**src/rtl/cmd_frame_router.sv**
```systemverilog
// Frames opcode+payload host commands, delivers each payload to one of NUM_CHANNELS sinks and returns one status byte.
// Last byte -> out_m_valid next cycle; sink/rsp readies stall the FSM with valid/data held; stalled frames time out.
module cmd_frame_router #(
  parameter int unsigned NUM_CHANNELS                     = 4,
  parameter logic [7:0]  OPCODE_BASE                      = 8'hA0,
  parameter int unsigned MAX_PAYLOAD_BYTES                = 64,
  parameter int unsigned CH_PAYLOAD_BYTES [NUM_CHANNELS]  = '{default: 2},
  parameter int unsigned TIMEOUT_CYCLES                   = 4096,
  parameter int unsigned RESET_PULSE                      = 8
) (
  input  logic                                   clk,
  input  logic                                   rstn,
  input  logic                                   cmd_s_valid,
  output logic                                   cmd_s_ready,
  input  logic [7:0]                             cmd_s_data,
  output logic                                   rsp_m_valid,
  input  logic                                   rsp_m_ready,
  output logic [7:0]                             rsp_m_data,
  output logic [NUM_CHANNELS-1:0]                out_m_valid,
  input  logic [NUM_CHANNELS-1:0]                out_m_ready,
  output logic [8*MAX_PAYLOAD_BYTES-1:0]         out_m_data,
  output logic [$clog2(MAX_PAYLOAD_BYTES+1)-1:0] out_m_len,
  output logic                                   cmd_reset,
  output logic [15:0]                            err_count
);

  localparam int unsigned LEN_W   = $clog2(MAX_PAYLOAD_BYTES + 1);
  localparam int unsigned CH_W    = (NUM_CHANNELS > 1) ? $clog2(NUM_CHANNELS) : 1;
  localparam int unsigned TMO_W   = $clog2(TIMEOUT_CYCLES);
  localparam int unsigned PULSE_W = $clog2(RESET_PULSE + 1);
  localparam int unsigned BASE_I  = 32'(OPCODE_BASE);
  localparam int unsigned LAST_I  = BASE_I + NUM_CHANNELS - 1;

  localparam logic [7:0] RST_OP = 8'h55;
  localparam logic [7:0] ACK    = 8'h06;
  localparam logic [7:0] NAK    = 8'h15;
  localparam logic [7:0] TMO    = 8'h18;

  localparam logic [TMO_W-1:0]   TMO_LAST  = TMO_W'(TIMEOUT_CYCLES - 1);
  localparam logic [PULSE_W-1:0] PULSE_LEN = PULSE_W'(RESET_PULSE);

  if (NUM_CHANNELS < 1 || LAST_I > 255 || (BASE_I <= 32'h55 && LAST_I >= 32'h55)) begin : g_bad_opcode_range
    $error("cmd_frame_router: opcode range invalid or overlaps the reset opcode");
  end
  if (TIMEOUT_CYCLES < 2 || RESET_PULSE < 1) begin : g_bad_timing
    $error("cmd_frame_router: TIMEOUT_CYCLES must be >= 2 and RESET_PULSE >= 1");
  end
  for (genvar c = 0; c < NUM_CHANNELS; c++) begin : g_len_chk
    if (CH_PAYLOAD_BYTES[c] < 1 || CH_PAYLOAD_BYTES[c] > MAX_PAYLOAD_BYTES) begin : g_bad_len
      $error("cmd_frame_router: channel payload length out of range");
    end
  end

  typedef enum logic [2:0] {
    S_IDLE,
    S_PAYLOAD,
    S_DELIVER,
    S_RESET_CONFIRM,
    S_RESP
  } state_e;

  state_e                       state_q;
  logic [CH_W-1:0]              ch_q;
  logic [LEN_W-1:0]             bytes_left_q;
  logic [LEN_W-1:0]             len_q;
  logic [8*MAX_PAYLOAD_BYTES-1:0] data_q;
  logic [NUM_CHANNELS-1:0]      out_vld_q;
  logic                         rsp_vld_q;
  logic [7:0]                   rsp_dat_q;
  logic [TMO_W-1:0]             tmo_q;
  logic [PULSE_W-1:0]           pulse_q;
  logic [15:0]                  err_q;

  logic             cmd_acc;
  logic [8:0]       op_off;
  logic             op_hit;
  logic [CH_W-1:0]  op_ch;
  logic [LEN_W-1:0] op_len;
  logic [LEN_W-1:0] ch_len;
  logic [LEN_W-1:0] wr_idx;
  logic             tmo_hit;
  logic [15:0]      err_d;

  // Ready depends on registered state only, so no input reaches it combinationally.
  assign cmd_s_ready = (state_q == S_IDLE) || (state_q == S_PAYLOAD) || (state_q == S_RESET_CONFIRM);
  assign cmd_acc     = cmd_s_valid && cmd_s_ready;

  assign op_off  = {1'b0, cmd_s_data} - {1'b0, OPCODE_BASE};
  assign op_hit  = (cmd_s_data >= OPCODE_BASE) && (op_off < 9'(NUM_CHANNELS));
  assign op_ch   = CH_W'(op_off);
  assign op_len  = LEN_W'(CH_PAYLOAD_BYTES[op_ch]);
  assign ch_len  = LEN_W'(CH_PAYLOAD_BYTES[ch_q]);
  assign wr_idx  = ch_len - bytes_left_q;
  // An accepted byte in the limit cycle wins over the timeout.
  assign tmo_hit = !cmd_acc && (tmo_q == TMO_LAST);
  assign err_d   = (err_q == 16'hFFFF) ? err_q : err_q + 16'd1;

  always_ff @(posedge clk or negedge rstn) begin
    if (!rstn) begin
      state_q      <= S_IDLE;
      ch_q         <= '0;
      bytes_left_q <= '0;
      len_q        <= '0;
      data_q       <= '0;
      out_vld_q    <= '0;
      rsp_vld_q    <= 1'b0;
      rsp_dat_q    <= 8'h00;
      tmo_q        <= '0;
      pulse_q      <= '0;
      err_q        <= 16'h0000;
    end else begin
      if (pulse_q != '0) pulse_q <= pulse_q - 1'b1;
      case (state_q)
        S_IDLE: begin
          if (cmd_acc) begin
            tmo_q <= '0;
            if (cmd_s_data == RST_OP) begin
              state_q <= S_RESET_CONFIRM;
            end else if (op_hit) begin
              ch_q         <= op_ch;
              bytes_left_q <= op_len;
              len_q        <= op_len;
              data_q       <= '0;
              state_q      <= S_PAYLOAD;
            end else begin
              rsp_dat_q <= NAK;
              rsp_vld_q <= 1'b1;
              err_q     <= err_d;
              state_q   <= S_RESP;
            end
          end
        end
        S_PAYLOAD: begin
          if (cmd_acc) begin
            data_q[{wr_idx, 3'b000} +: 8] <= cmd_s_data;
            bytes_left_q <= bytes_left_q - 1'b1;
            tmo_q        <= '0;
            if (bytes_left_q == LEN_W'(1)) begin
              out_vld_q <= NUM_CHANNELS'(1) << ch_q;
              state_q   <= S_DELIVER;
            end
          end else if (tmo_hit) begin
            data_q    <= '0;
            len_q     <= '0;
            tmo_q     <= '0;
            rsp_dat_q <= TMO;
            rsp_vld_q <= 1'b1;
            err_q     <= err_d;
            state_q   <= S_RESP;
          end else begin
            tmo_q <= tmo_q + 1'b1;
          end
        end
        S_DELIVER: begin
          if (out_m_ready[ch_q]) begin
            out_vld_q <= '0;
            rsp_dat_q <= ACK;
            rsp_vld_q <= 1'b1;
            state_q   <= S_RESP;
          end
        end
        S_RESET_CONFIRM: begin
          if (cmd_acc) begin
            tmo_q     <= '0;
            rsp_vld_q <= 1'b1;
            state_q   <= S_RESP;
            if (cmd_s_data == RST_OP) begin
              pulse_q   <= PULSE_LEN;
              rsp_dat_q <= ACK;
            end else begin
              rsp_dat_q <= NAK;
              err_q     <= err_d;
            end
          end else if (tmo_hit) begin
            tmo_q     <= '0;
            rsp_dat_q <= TMO;
            rsp_vld_q <= 1'b1;
            err_q     <= err_d;
            state_q   <= S_RESP;
          end else begin
            tmo_q <= tmo_q + 1'b1;
          end
        end
        S_RESP: begin
          if (rsp_m_ready) begin
            rsp_vld_q <= 1'b0;
            state_q   <= S_IDLE;
          end
        end
        default: state_q <= S_IDLE;
      endcase
    end
  end

  assign rsp_m_valid = rsp_vld_q;
  assign rsp_m_data  = rsp_dat_q;
  assign out_m_valid = out_vld_q;
  assign out_m_data  = data_q;
  assign out_m_len   = len_q;
  assign cmd_reset   = (pulse_q != '0);
  assign err_count   = err_q;

endmodule

```
**config.mk**
```make
export PLATFORM = ihp-sg13g2
export DESIGN_NAME = cmd_frame_router
export DESIGN_NICKNAME = d
export VERILOG_FILES = /design/src/rtl/cmd_frame_router.sv
export SDC_FILE = /design/constraint.sdc
export NUM_CORES = 1
export LEC_CHECK = 0
export BUFFER_PORTS_ARGS = -buffer_cell sg13g2_buf_2
export CAP_MARGIN = 0
export CORE_MARGIN = 35
export CORE_UTILIZATION = 40
export CTS_CLUSTER_DIAMETER = 60
export DETAILED_ROUTE_END_ITERATION = 10
export SYNTH_ARGS = -nofsm -noshare
export SYNTH_HDL_FRONTEND = slang
export SYNTH_SLANG_ARGS = --single-unit
```
**constraint.sdc**
```tcl
create_clock -name clk -period 1.4 [get_ports clk]
set_input_delay 0.14 -clock clk [delete_from_list [all_inputs] [get_ports clk]]
set_output_delay 0.14 -clock clk [all_outputs]
set_load 0.01 [all_outputs]
```
== Yosys cells after proc, flatten, opt, wreduce, memory -nomap -nowiden ==
Index checks and enable logic that the tools add are counted.

* Bits in registers: 576
* Bits in latches: 0
* Bits in writable memories: 0
* Bits in read-only memories: 0
* Bits of input ports: 16
* Output and inout bits: 550
* Logic and storage cells: 147
* Memories kept: 0

* Add/sub/neg operators: 7
* Multiply operators: 0
* Divide/modulo/power cells: 0
* Magnitude comparators: 5
* Eq/ne operators: 21
* Shifts and indexed selects: 3
* Muxes and demuxes: 72
* Bitwise gates (word level): 3
* Reductions and logical operators: 25

{| class="wikitable"
|+ Operator list
! operator !! count
|-
| 2-to-1 mux 512 bit || 5
|-
| one-hot mux 512 bit (2 select lines) || 1
|-
| bitwise mux 512 bit || 1
|-
| variable shift 8 x 12 -> 512 bit, first input constant || 1
|-
| indexed part select 8 x 12 -> 512 bit || 1
|-
| binary-select mux 32 bit (select 2 bit) || 2
|-
| 2-to-1 mux 16 bit || 8
|-
| 2-to-1 mux 7 bit || 10
|-
| 2-to-1 mux 8 bit || 7
|-
| one-hot mux 16 bit (3 select lines) || 1
|-
| 2-to-1 mux 12 bit || 3
|-
| one-hot mux 8 bit (4 select lines) || 1
|-
| 2-to-1 mux 4 bit || 7
|-
| one-hot mux 7 bit (2 select lines) || 2
|-
| 2-to-1 mux 3 bit || 9
|-
| one-hot mux 12 bit (2 select lines) || 1
|-
| != test 2 bit, second input constant || 9
|-
| AND reduction 6 bit || 3
|-
| adder 16 x 1 -> 16 bit, second input constant || 1
|-
| == test 16 bit, second input constant || 1
|-
| one-hot mux 3 bit (5 select lines) || 1
|-
| adder 12 x 1 -> 12 bit, second input constant || 1
|-
| == test 12 bit, second input constant || 1
|-
| negator 10 -> 12 bit || 1
|-
| 37 further kinds || 58
|}

== Depth between registers and ports, before layout ==
Gate-level depths: netlist of run 1.

* Depth in word-level cells: 10
* Mapped depth: 11
* Depth with buffers taken out: 5

== Least setup slack after synthesis of run 1 ==
Ideal clock, no wire load.

* Kind: register to register
* Start point: register tmo_q[2]
* End point: register err_q[1], in the netlist err_count[1]
* Data arrival time: 1.287 ns
* Setup slack: -0.009 ns
* Stages on the path, launching flop included: 10
* Buffers on the path: 4
* Cells stage by stage: dfrbpq_1 buf_16 nand4_1 buf_4 nor3_2 a221oi_1 buf_8 buf_16 nor4_1 mux2_1

* Longest elaborated chain between the ends: 5

{| class="wikitable"
|+ Ends and longest elaborated chain
! what !! RTL line !! source
|-
| start: declaration || 70 || <nowiki>logic [TMO_W-1:0] tmo_q;</nowiki>
|-
| start signal: assignment || 151 || <nowiki>tmo_q <= tmo_q + 1'b1;</nowiki>
|-
| start signal: assignment || 181 || <nowiki>tmo_q <= tmo_q + 1'b1;</nowiki>
|-
| == test 12 bit (*) || 95 || <nowiki>assign tmo_hit = !cmd_acc && (tmo_q == TMO_LAST);</nowiki>
|-
| logical AND 1 bit (*) || 95 ||
|-
| 2-to-1 mux 16 bit (*) || - ||
|-
| 2-to-1 mux 16 bit (on tied branches) || - ||
|-
| one-hot mux 16 bit (3 select lines) (*) || - ||
|-
| end signal: assignment || 128 || <nowiki>err_q <= err_d;</nowiki>
|-
| end signal: assignment || 148 || <nowiki>err_q <= err_d;</nowiki>
|-
| end signal: assignment || 172 || <nowiki>err_q <= err_d;</nowiki>
|-
| end: declaration || 72 || <nowiki>logic [15:0] err_q;</nowiki>
|}

Mark *: on every way between the ends. The rest lies on a longest branch, timed or not. The select of a mux whose other input is x is not followed.
A chain may end at the register's enable or synchronous reset.

== Worst setup path after layout of run 1 ==
* Start point: register bytes_left_q[2]
* End point: register data_q[499], in the netlist out_m_data[499]

* Longest elaborated chain between the ends: 6

{| class="wikitable"
|+ Ends and longest elaborated chain
! what !! RTL line !! source
|-
| start: declaration || 64 || <nowiki>logic [LEN_W-1:0] bytes_left_q;</nowiki>
|-
| start signal: assignment || 121 || <nowiki>bytes_left_q <= op_len;</nowiki>
|-
| start signal: assignment || 136 || <nowiki>bytes_left_q <= bytes_left_q - 1'b1;</nowiki>
|-
| subtractor 7 bit (*) || 93 || <nowiki>assign wr_idx = ch_len - bytes_left_q;</nowiki>
|-
| negator 10 -> 12 bit (*) || 135 || <nowiki>data_q[{wr_idx, 3'b000} +: 8] <= cmd_s_data;</nowiki>
|-
| indexed part select 8 x 12 -> 512 bit / variable shift 8 x 12 -> 512 bit (equally long branches) || 135 ||
|-
| bitwise mux 512 bit (*) || 135 ||
|-
| 2-to-1 mux 512 bit (*) || 134 || <nowiki>if (cmd_acc) begin</nowiki>
|-
| one-hot mux 512 bit (2 select lines) (*) || 113 || <nowiki>case (state_q)</nowiki>
|-
| end signal: indexed assignment || 135 ||
|-
| end: declaration || 66 || <nowiki>logic [8*MAX_PAYLOAD_BYTES-1:0] data_q;</nowiki>
|}

Mark *: on every way between the ends. The rest lies on a longest branch, timed or not.

==> results of run 1 <==
[power groups by stage]
stage / Clock (mW) / Sequential, mW / Combinational [mW]
after CTS: 18.8 / 22.5 / 4.00
after floorplan: 0 / 22.7 / 1.85
final: 18.7 / 22.5 / 4.21
after global placement: 0 / 22.7 / 3.85
after detailed placement: 0 / 22.7 / 3.86
after global routing: 19.4 / 22.5 / 4.49
[state kept, by name (all words and copies together) (netlist names), 2 cells and up]
signal / flops
out_m_valid: 4
bytes_left_q: 7
out_m_data: 512
state_q: 3
tmo_q: 12
rsp_m_data: 8
ch_q: 2
err_count: 16
pulse_q: 4
[cell usage in the layout, fill, tap and decap left out, types with 3 or more instances in the layout]
cell and instances:
a21o_1 8, nand3_1 282, dfrbpq_2 5, a221oi_1 6, nand2_1 361, buf_4 100, a21oi_1 17, or4_1 6
nor4_2 19, inv_4 4, nor2b_2 3, and3_1 5, buf_8 151, nand4_1 23, buf_16 129, nor4_1 8
dfrbpq_1 565, a22oi_1 68, inv_2 10, and2_1 22, nor3_2 21, o21ai_1 565, tielo 6, and4_1 7
nand2_2 5, nand3b_1 5, nand2b_1 20, buf_1 275, mux2_1 17, nor2_2 16, inv_1 539, dlygate4sd3_1 9
nor2b_1 12, nor3_1 21, nor2_1 38, buf_2 674, nand2b_2 3
[repair_timing]
item | 4_1_cts | 5_1_grt
pin swaps | 15 | 21
hold endpoints to repair | 2 | 11
resized for setup | 37 | 60
setup endpoints to repair | 351 | 150
setup buffers | 21 | 17
hold buffers | 2 | 7
[layer usage]
metal   vias to the layer above  part of all wire, %  global-route usage (%)
Metal1                    12092                    -                       -
Metal2                    11706                   49                    24.4
Metal3                      709                   48                    18.4
Metal4                        4                  3.5                   0.159
Metal5                        -                0.016                       0
[stage by stage]
| step | util (%) | hold WS (ns) | setup TNS [ns] | area, um^2 | instances |
|---|---|---|---|---|---|
| 3_3_place_gp | 48.2 | 0.269 | -32.60 | 57900 | 3842 |
| 2_1_floorplan | - | 0.236 | 0 | 48900 | 3027 |
| 4_1_cts | 53.4 | 0.00485 | -0.0124 | 64200 | 4015 |
| 3_5_place_dp | 48.2 | 0.266 | -34.37 | 57900 | 3844 |
| 6_report | 53.9 | 0.190 | -3.36 | 64700 | 4038 |
| 5_1_grt | 53.9 | 0.0952 | -1.03 | 64700 | 4038 |
[worst max-delay path, stage by stage, from the launching register on]
cell and delay, ns:
dfrbpq_2 0.20, or3_2 0.23, buf_1 0.10, xnor2_1 0.12, buf_8 0.11, buf_2 0.11, buf_1 0.12, nand3_1 0.10
a22oi_1 0.14, buf_8 0.12, o21ai_1 0.06
[how the worst min path moves through the flow]
stage                   from              end  slack, ns
6_report         cmd_s_valid  bytes_left_q[4]       0.19
5_1_grt        cmd_s_data[5]  out_m_data[109]        0.1
4_1_cts        cmd_s_data[5]    out_m_data[5]      0.005
3_5_place_dp   rsp_m_data[6]    rsp_m_data[6]       0.27
3_3_place_gp   rsp_m_data[5]    rsp_m_data[5]       0.27
2_1_floorplan           rstn  bytes_left_q[0]       0.24
[layout make-up]
type	count	share of cell area (%)
clock buffer	128	8.80
timing repair buffer	1210	20.7
inverter	533	4.49
clock inverter	20	0.224
multi-input combinational	1571	22.5
sequential	570	43.2
tie	6	0.0673
[cell families (layout without fill, tap and decap cells)]
family                 after synthesis  in the layout  share of synthesized area [%]
buffers and inverters              880           1891                           13.6
flip-flops                         570            570                           57.2
AO/OA/AOI/OAI                      666            666                           12.8
other                                1              6                         0.0149
AND/OR/NAND/NOR                    883            883                           15.6
XOR/XNOR                             3              3                         0.0892
multiplexers                        19             19                          0.747
==> results.cfg, run 1 <==
[detailed_routing]
drt_iter0_markers = 1692
wl_per_cell_um = 37.1
viasPerCell = 6.07
wl_metal4_mm = 5.26
via_count = 24511
wl_metal3_mm = 71.7
metal2_length_mm = 72.9
postRouteAntennaNets = 0
first_pass_iters = 5
drc = 0
totalWireLength_mm = 150

[worst_setup_path]
cp.arrival_ns = 1.74
rr_worst_depth = 10
crit_fanout = 8
path_class = reg -> reg
r2r-end = out_m_data[499]
startpoint_type = flop
r2r-start = bytes_left_q[2]
ff2ff_setup_slack_ns = -0.09
worst_setup_path_end_kind = flop
crit_start = bytes_left_q[2]
cp.required_ns = 1.65
endpoint = out_m_data[499]

[clocking]
clkTransAtPathRegs_ns = 0.02
cts_root_buffer = buf_16
h-tree-depth = 4
clockBufferDepth = 3
cts_tree = built
clk_latency_ns = 0.38
cts.sinks = 570
cts_made_buffers = 102

[timing]
fanout_violations = 1
slew_headroom_pct = 89.6
rsz0062_at_grt = true
worstMarginPinSlew_ns = 0.260
slew_violations = 0
max_freq_mhz = 671
setup_viol = 96
finalCritPeriodShare_pct = 106
fin_skew_ns = 0.0596
final.setup.worst_slack_ns = -0.0897
period_needed_ns = 1.49
hold_viol = 0

[global_routing]
grt_overflow_total = 0
antenna_found_initial = 0
track_usage_pct = 10.6
grt_max_degree = 17
grt_pass1_wl_mm = 208
grt_pass1_vias = 24253

[synth]
ys_types = 37
netlist_top_cells_area = dfrbpq_1, o21ai_1, inv_1
synthCells = 3022
yosys_warnings = 1
synthMostInstantiatedCell = dfrbpq_1
netlist_area_um2 = 48800
yosysTopAreaCell = dfrbpq_1
yosys_most_used_dff = dfrbpq_1
yosysSeqAreaShare_pct = 57.2
synth_commonest_cells = dfrbpq_1, o21ai_1, inv_1
yosysTopAreaCellShare_pct = 57.2
synth-seq-cells = 570
synth_area_per_cell_um2 = 16.2

[final_layout]
multi_input_area_um2 = 14600
diodes = 0
ff_latch_area_um2 = 27900
drive_above_1_share_pct = 28.4
fillers = 6484
nets = 4010
area_growth_pct = 32.6

[floorplanning]
coreArea_um2 = 120000
die-area_um2 = 176000
floorplan.initialDensity_pct = 40.7
fp-row-count = 91
die_w_um = 419
io_pins = 566
well_tap_count = 0
die_h_um = 419

[placement]
pre_cts_slack_ns = -0.218
hpwl_mm = 119
port_buffers = 559
place_congestion = 0.614

[power]
p_comb_share_pct = 9.3
swShare_pct = 18.3
power_density_nw_per_um2 = 702
p_int_mw = 37.1
power_leakage_nw = 3980
seq_power_share_pct = 49.6
power_switching_mw = 8.34
ir_drop_v = 0.0179
total_power_mw = 45.4
clock_power_share_pct = 41.2

[worst_hold_path]
hold_depth = 3
hold_path_class = in -> reg

[outcome]
status = complete, but fails checks
violations = fanout limit, setup timing

[job]
cap_viol_max_count = 0
No activity file was read; power rests on OpenSTA's default activity.
==> run 2: changes to the inputs <==
--- a/config.mk
+++ b/config.mk
@@ -7,10 +7,10 @@
 export LEC_CHECK = 0
 export BUFFER_PORTS_ARGS = -buffer_cell sg13g2_buf_2
 export CAP_MARGIN = 0
-export CORE_MARGIN = 35
 export CORE_UTILIZATION = 40
 export CTS_CLUSTER_DIAMETER = 60
 export DETAILED_ROUTE_END_ITERATION = 10
+export PLACE_DENSITY = 0.67
 export SYNTH_ARGS = -nofsm -noshare
 export SYNTH_HDL_FRONTEND = slang
 export SYNTH_SLANG_ARGS = --single-unit
==> constraint.sdc (replaced) <==
create_clock -name clk -period 1.4 [get_ports clk]
set_input_delay 0.28 -clock clk [delete_from_list [all_inputs] [get_ports clk]]
set_output_delay 0.28 -clock clk [all_outputs]
set_load 0.01 [all_outputs]
==> results.cfg, run 2 (synthesized netlist as in run 1, its figures left out) <==
[outcome]
status = complete, but fails checks
violations = fanout limit, setup timing

[worst_setup_path]
crit_fanout = 8
cp_cell_sequence = nand4_1, nor3_2, nand2_2, buf_8, buf_1, buf_16, buf_8, a22oi_1, buf_8, o21ai_1
path_class = reg -> reg
startpoint_type = flop
slowest_delay_ns = 0.20
worst_path_max_delay_cell = nor3_2
cp.required_ns = 1.66
crit_top_cell = buf_8
worst_setup_path_end_kind = flop
cp.arrival_ns = 1.82

[clocking]
clk_latency_ns = 0.39
h-tree-depth = 4
holdBufCountCts = 0
clockBufferDepth = 3
clkTransAtPathRegs_ns = 0.02
cts_root_buffer = buf_16
cts.sinks = 570
cts_made_buffers = 96
cts_tree = built

[floorplanning]
floorplan.initialDensity_pct = 40.2
well_tap_count = 0
die_h_um = 384
coreArea_um2 = 121000
io_pins = 566
die_w_um = 384
die-area_um2 = 148000
fp-row-count = 92

[timing]
fanout_violations = 1
finalCritPeriodShare_pct = 111
hold_viol = 0
worstMarginPinSlew_ns = 0.324
rsz0062_at_grt = true
final.setup.worst_slack_ns = -0.161
setup_viol = 434
period_needed_ns = 1.56
max_freq_mhz = 641
slew_headroom_pct = 87.1
slew_violations = 0
hold_slack_ns = 0.176
fin_skew_ns = 0.0808

[final_layout]
diodes = 0
largest_reg_flops = 512
nets = 4063
drive_above_1_share_pct = 27.4
area_growth_pct = 31.3
fin_util_pct = 52.8
final_cell_mix = buf_2, dfrbpq_1, o21ai_1
final_common_cell = buf_2

[power]
power_leakage_nw = 4090
power_density_nw_per_um2 = 659
ir_drop_v = 0.0145

[placement]
place_congestion = 0.588
hpwl_mm = 110
port_buffers = 559

[detailed_routing]
wl_per_cell_um = 34.4
drc = 0
viasPerCell = 5.93
postRouteAntennaNets = 0
totalWireLength_mm = 140
first_pass_iters = 5
drt_iter0_markers = 1668
via_count = 24147

[worst_hold_path]
hold_path_class = in -> reg

[global_routing]
grt_pass1_vias = 24634
grt_pass1_wl_mm = 199
grt_overflow_total = 0
track_usage_pct = 11.9
grt_max_degree = 17
antenna_found_initial = 0

[job]
cap_viol_max_count = 0
[run 2: worst paths after layout]
| path | start | end | slack [ns] | cells after the start |
|---|---|---|---|---|
| worst max register to register | tmo_q[4] | out_m_data[203] | -0.16 | 10 |
| worst min-delay path | cmd_s_data[1] | out_m_data[1] | 0.18 | 3 |
| worst max-delay path | tmo_q[4] | out_m_data[203] | -0.16 | 10 |
| worst min register to register | rsp_m_data[5] | rsp_m_data[5] | 0.27 | 1 |
| min in group asynchronous | rstn | out_m_data[489] | 0.24 | 2 |
| max in group asynchronous | rstn | out_m_data[408] | 0.52 | 6 |
[run 2: timing repair]
item | in CTS | in global routing
gates resized for setup | 64 | 14
setup endpoints to repair | 518 | 552
pin swaps | 53 | 25
setup buffers | 28 | 19
[run 2: power breakdown]
group / switching, mW / total [mW] / internal [mW]
clock: 5.11 / 15.6 / 10.5
sequential: 0.136 / 22.5 / 22.4
combinational: 2.50 / 4.11 / 1.61
[run 2: worst max-delay path: cells and delay by family, from the launching register on]
kind | cells | cell delay, ns
and+or+nand+nor | 3 | 0.46
buffers and inverters | 5 | 0.54
DFF | 1 | 0.19
AOI/OAI and AO/OA | 2 | 0.23
[run 2: final cells by class]
cell class,instances,area (um^2)
Clock buffer,101,4560
Timing Repair Buffer,1269,14100
Clock inverter,19,129
Tie cell,6,43.5
Sequential cell,570,27900
Multi-Input combinational cell,1571,14400
Inverter,533,2900
Fill cell,6618,57300
[run 2: stage by stage]
stage	TNS [ns]	power [mW]	instances	setup slack, ns	area [um^2]
5_1_grt	-140.55	43.3	4069	-0.397	64100
3_5_place_dp	-71.16	26.5	3905	-0.269	58500
2_1_floorplan	0	24.5	3027	0.0205	48900
6_report	-30.11	42.2	4069	-0.161	64100
3_3_place_gp	-60.87	26.5	3903	-0.262	58500
4_1_cts	-5.25	42.2	4051	-0.0674	63800
[run 2: per-layer routing]
layer   routed length, um  GRT usage (%)  part of all wire [%]
Metal2              68300           27.4                    49
Metal3              66300           20.2                    47
Metal4               5210          0.493                   3.7
Metal5                 10              0                0.0072
==> run 3: changes to the inputs <==
--- a/config.mk
+++ b/config.mk
@@ -5,12 +5,12 @@
 export SDC_FILE = /design/constraint.sdc
 export NUM_CORES = 1
 export LEC_CHECK = 0
-export BUFFER_PORTS_ARGS = -buffer_cell sg13g2_buf_2
 export CAP_MARGIN = 0
 export CORE_UTILIZATION = 40
 export CTS_CLUSTER_DIAMETER = 60
 export DETAILED_ROUTE_END_ITERATION = 10
-export PLACE_DENSITY = 0.67
+export DONT_BUFFER_PORTS = 1
+export PLACE_DENSITY = 0.62
 export SYNTH_ARGS = -nofsm -noshare
 export SYNTH_HDL_FRONTEND = slang
 export SYNTH_SLANG_ARGS = --single-unit
==> results.cfg, run 3 (synthesized netlist as in run 1, its figures left out) <==
[final_layout]
area_growth_pct = 22.1
final_cell_mix = o21ai_1, dfrbpq_1, inv_1
nets = 3354
largest_reg_flops = 512
fillers = 6702
final_common_cell = o21ai_1
fin_util_pct = 49.1
drive_above_1_share_pct = 17.5
diodes = 0

[floorplanning]
die_h_um = 384
fp-row-count = 92
coreArea_um2 = 121000
floorplan.initialDensity_pct = 40.2
die_w_um = 384
die-area_um2 = 148000
well_tap_count = 0
io_pins = 566

[clocking]
cts_made_buffers = 99
cts.sinks = 570
h-tree-depth = 4
cts_tree = built
cts_root_buffer = buf_16
clkTransAtPathRegs_ns = 0.03
clockBufferDepth = 3
clk_latency_ns = 0.37

[detailed_routing]
postRouteAntennaNets = 0
first_pass_iters = 5
viasPerCell = 6.50
wl_per_cell_um = 39.4
via_count = 21966
drt_iter0_markers = 1656
totalWireLength_mm = 133
drc = 0

[job]
cap_viol_max_count = 0

[worst_hold_path]
hold_path_class = in -> reg

[outcome]
status = complete, but fails checks
violations = fanout limit, setup timing

[placement]
pre_cts_slack_ns = -0.347
place_congestion = 0.566
hpwl_mm = 97.7
port_buffers = 0

[worst_setup_path]
cp.required_ns = 1.64
cp.arrival_ns = 1.70
worst_path_max_delay_cell = dfrbpq_2
slowest_delay_ns = 0.18
startpoint_type = flop
worst_setup_path_end_kind = flop
path_class = reg -> reg
cp_cell_sequence = nand4_1, buf_4, nor3_2, nand2_2, buf_8, buf_1, buf_4, a22oi_1, buf_8, o21ai_1
crit_fanout = 8

[timing]
worstMarginPinSlew_ns = 0.531
hold_viol = 0
fanout_violations = 7
fin_skew_ns = 0.0365
slew_violations = 0
period_needed_ns = 1.46
final.setup.worst_slack_ns = -0.0624
rsz0062_at_grt = true
finalCritPeriodShare_pct = 104
max_freq_mhz = 684
setup_viol = 78
slew_headroom_pct = 78.8
hold_slack_ns = 0.0400

[global_routing]
track_usage_pct = 11.3
grt_overflow_total = 0
grt_pass1_wl_mm = 186
antenna_found_initial = 0
grt_pass1_vias = 21531
grt_max_degree = 571

[power]
ir_drop_v = 0.0118
power_leakage_nw = 4340
power_density_nw_per_um2 = 754
==> run 3: metrics by stage <==
stage	total power, mW	instances	instance area [um^2]	TNS, ns
2_1_floorplan	24.5	3027	48900	0
3_3_place_gp	26.0	3166	52100	-34.76
3_5_place_dp	26.1	3167	52100	-109.49
4_1_cts	44.4	3340	58300	-0.0613
5_1_grt	45.9	3381	59600	-3.57
6_report	45.0	3381	59600	-1.60
==> run 3: final timing paths <==
kind                                from         endpoint  slack (ns)  depth (start not counted)
max in group asynchronous           rstn  bytes_left_q[3]        0.15                          2
min in group asynchronous           rstn  out_m_data[284]        0.35                          1
setup / recovery                tmo_q[7]  out_m_data[364]       -0.06                         10
hold / removal               cmd_s_valid  bytes_left_q[4]        0.04                          1
setup reg to reg                tmo_q[7]  out_m_data[364]       -0.06                         10
hold reg to reg            rsp_m_data[7]    rsp_m_data[7]        0.31                          1
==> run 3: cell type report <==
type	count	area [um^2]	share of cell area, %
Clock inverter	20	125	0.210
Sequential cell	570	27900	46.9
Timing Repair Buffer	557	8350	14.0
Tie cell	6	43.5	0.0730
Inverter	533	2900	4.87
Clock buffer	124	5560	9.32
Multi-Input combinational cell	1571	14700	24.7
==> run 3: what timing repair did <==
action / 4_1_cts / 5_1_grt
endpoints found under the hold margin: 7 / 12
hold buffers: 7 / 1
setup buffers: 23 / 39
gates resized for setup: 48 / 146
endpoints found under the setup margin: 469 / 708
pin swaps: 22 / 47
gates cloned: 0 / 3
==> run 3: where the power goes <==
part,total (mW),switching [mW],internal (mW)
clock network,18.4,5.63,12.7
logic,4.07,2.44,1.63
registers,22.5,0.162,22.4
==> run 3: metal layers <==
layer / wire length, um / up-vias / GRT usage (%)
Metal3: 63400 / 629 / 19.2
Metal4: 4860 / 10 / 0.292
Metal2: 64700 / 10555 / 26.1
Metal5: 131 / - / 0.0346
Metal1: - / 10772 / -
==> run 3: critical path, delay by kind of cell, from the launching register on <==
family | cells | cell delay, ns
compound gates | 2 | 0.23
simple gates | 3 | 0.39
buf+inv | 5 | 0.55
flops | 1 | 0.18
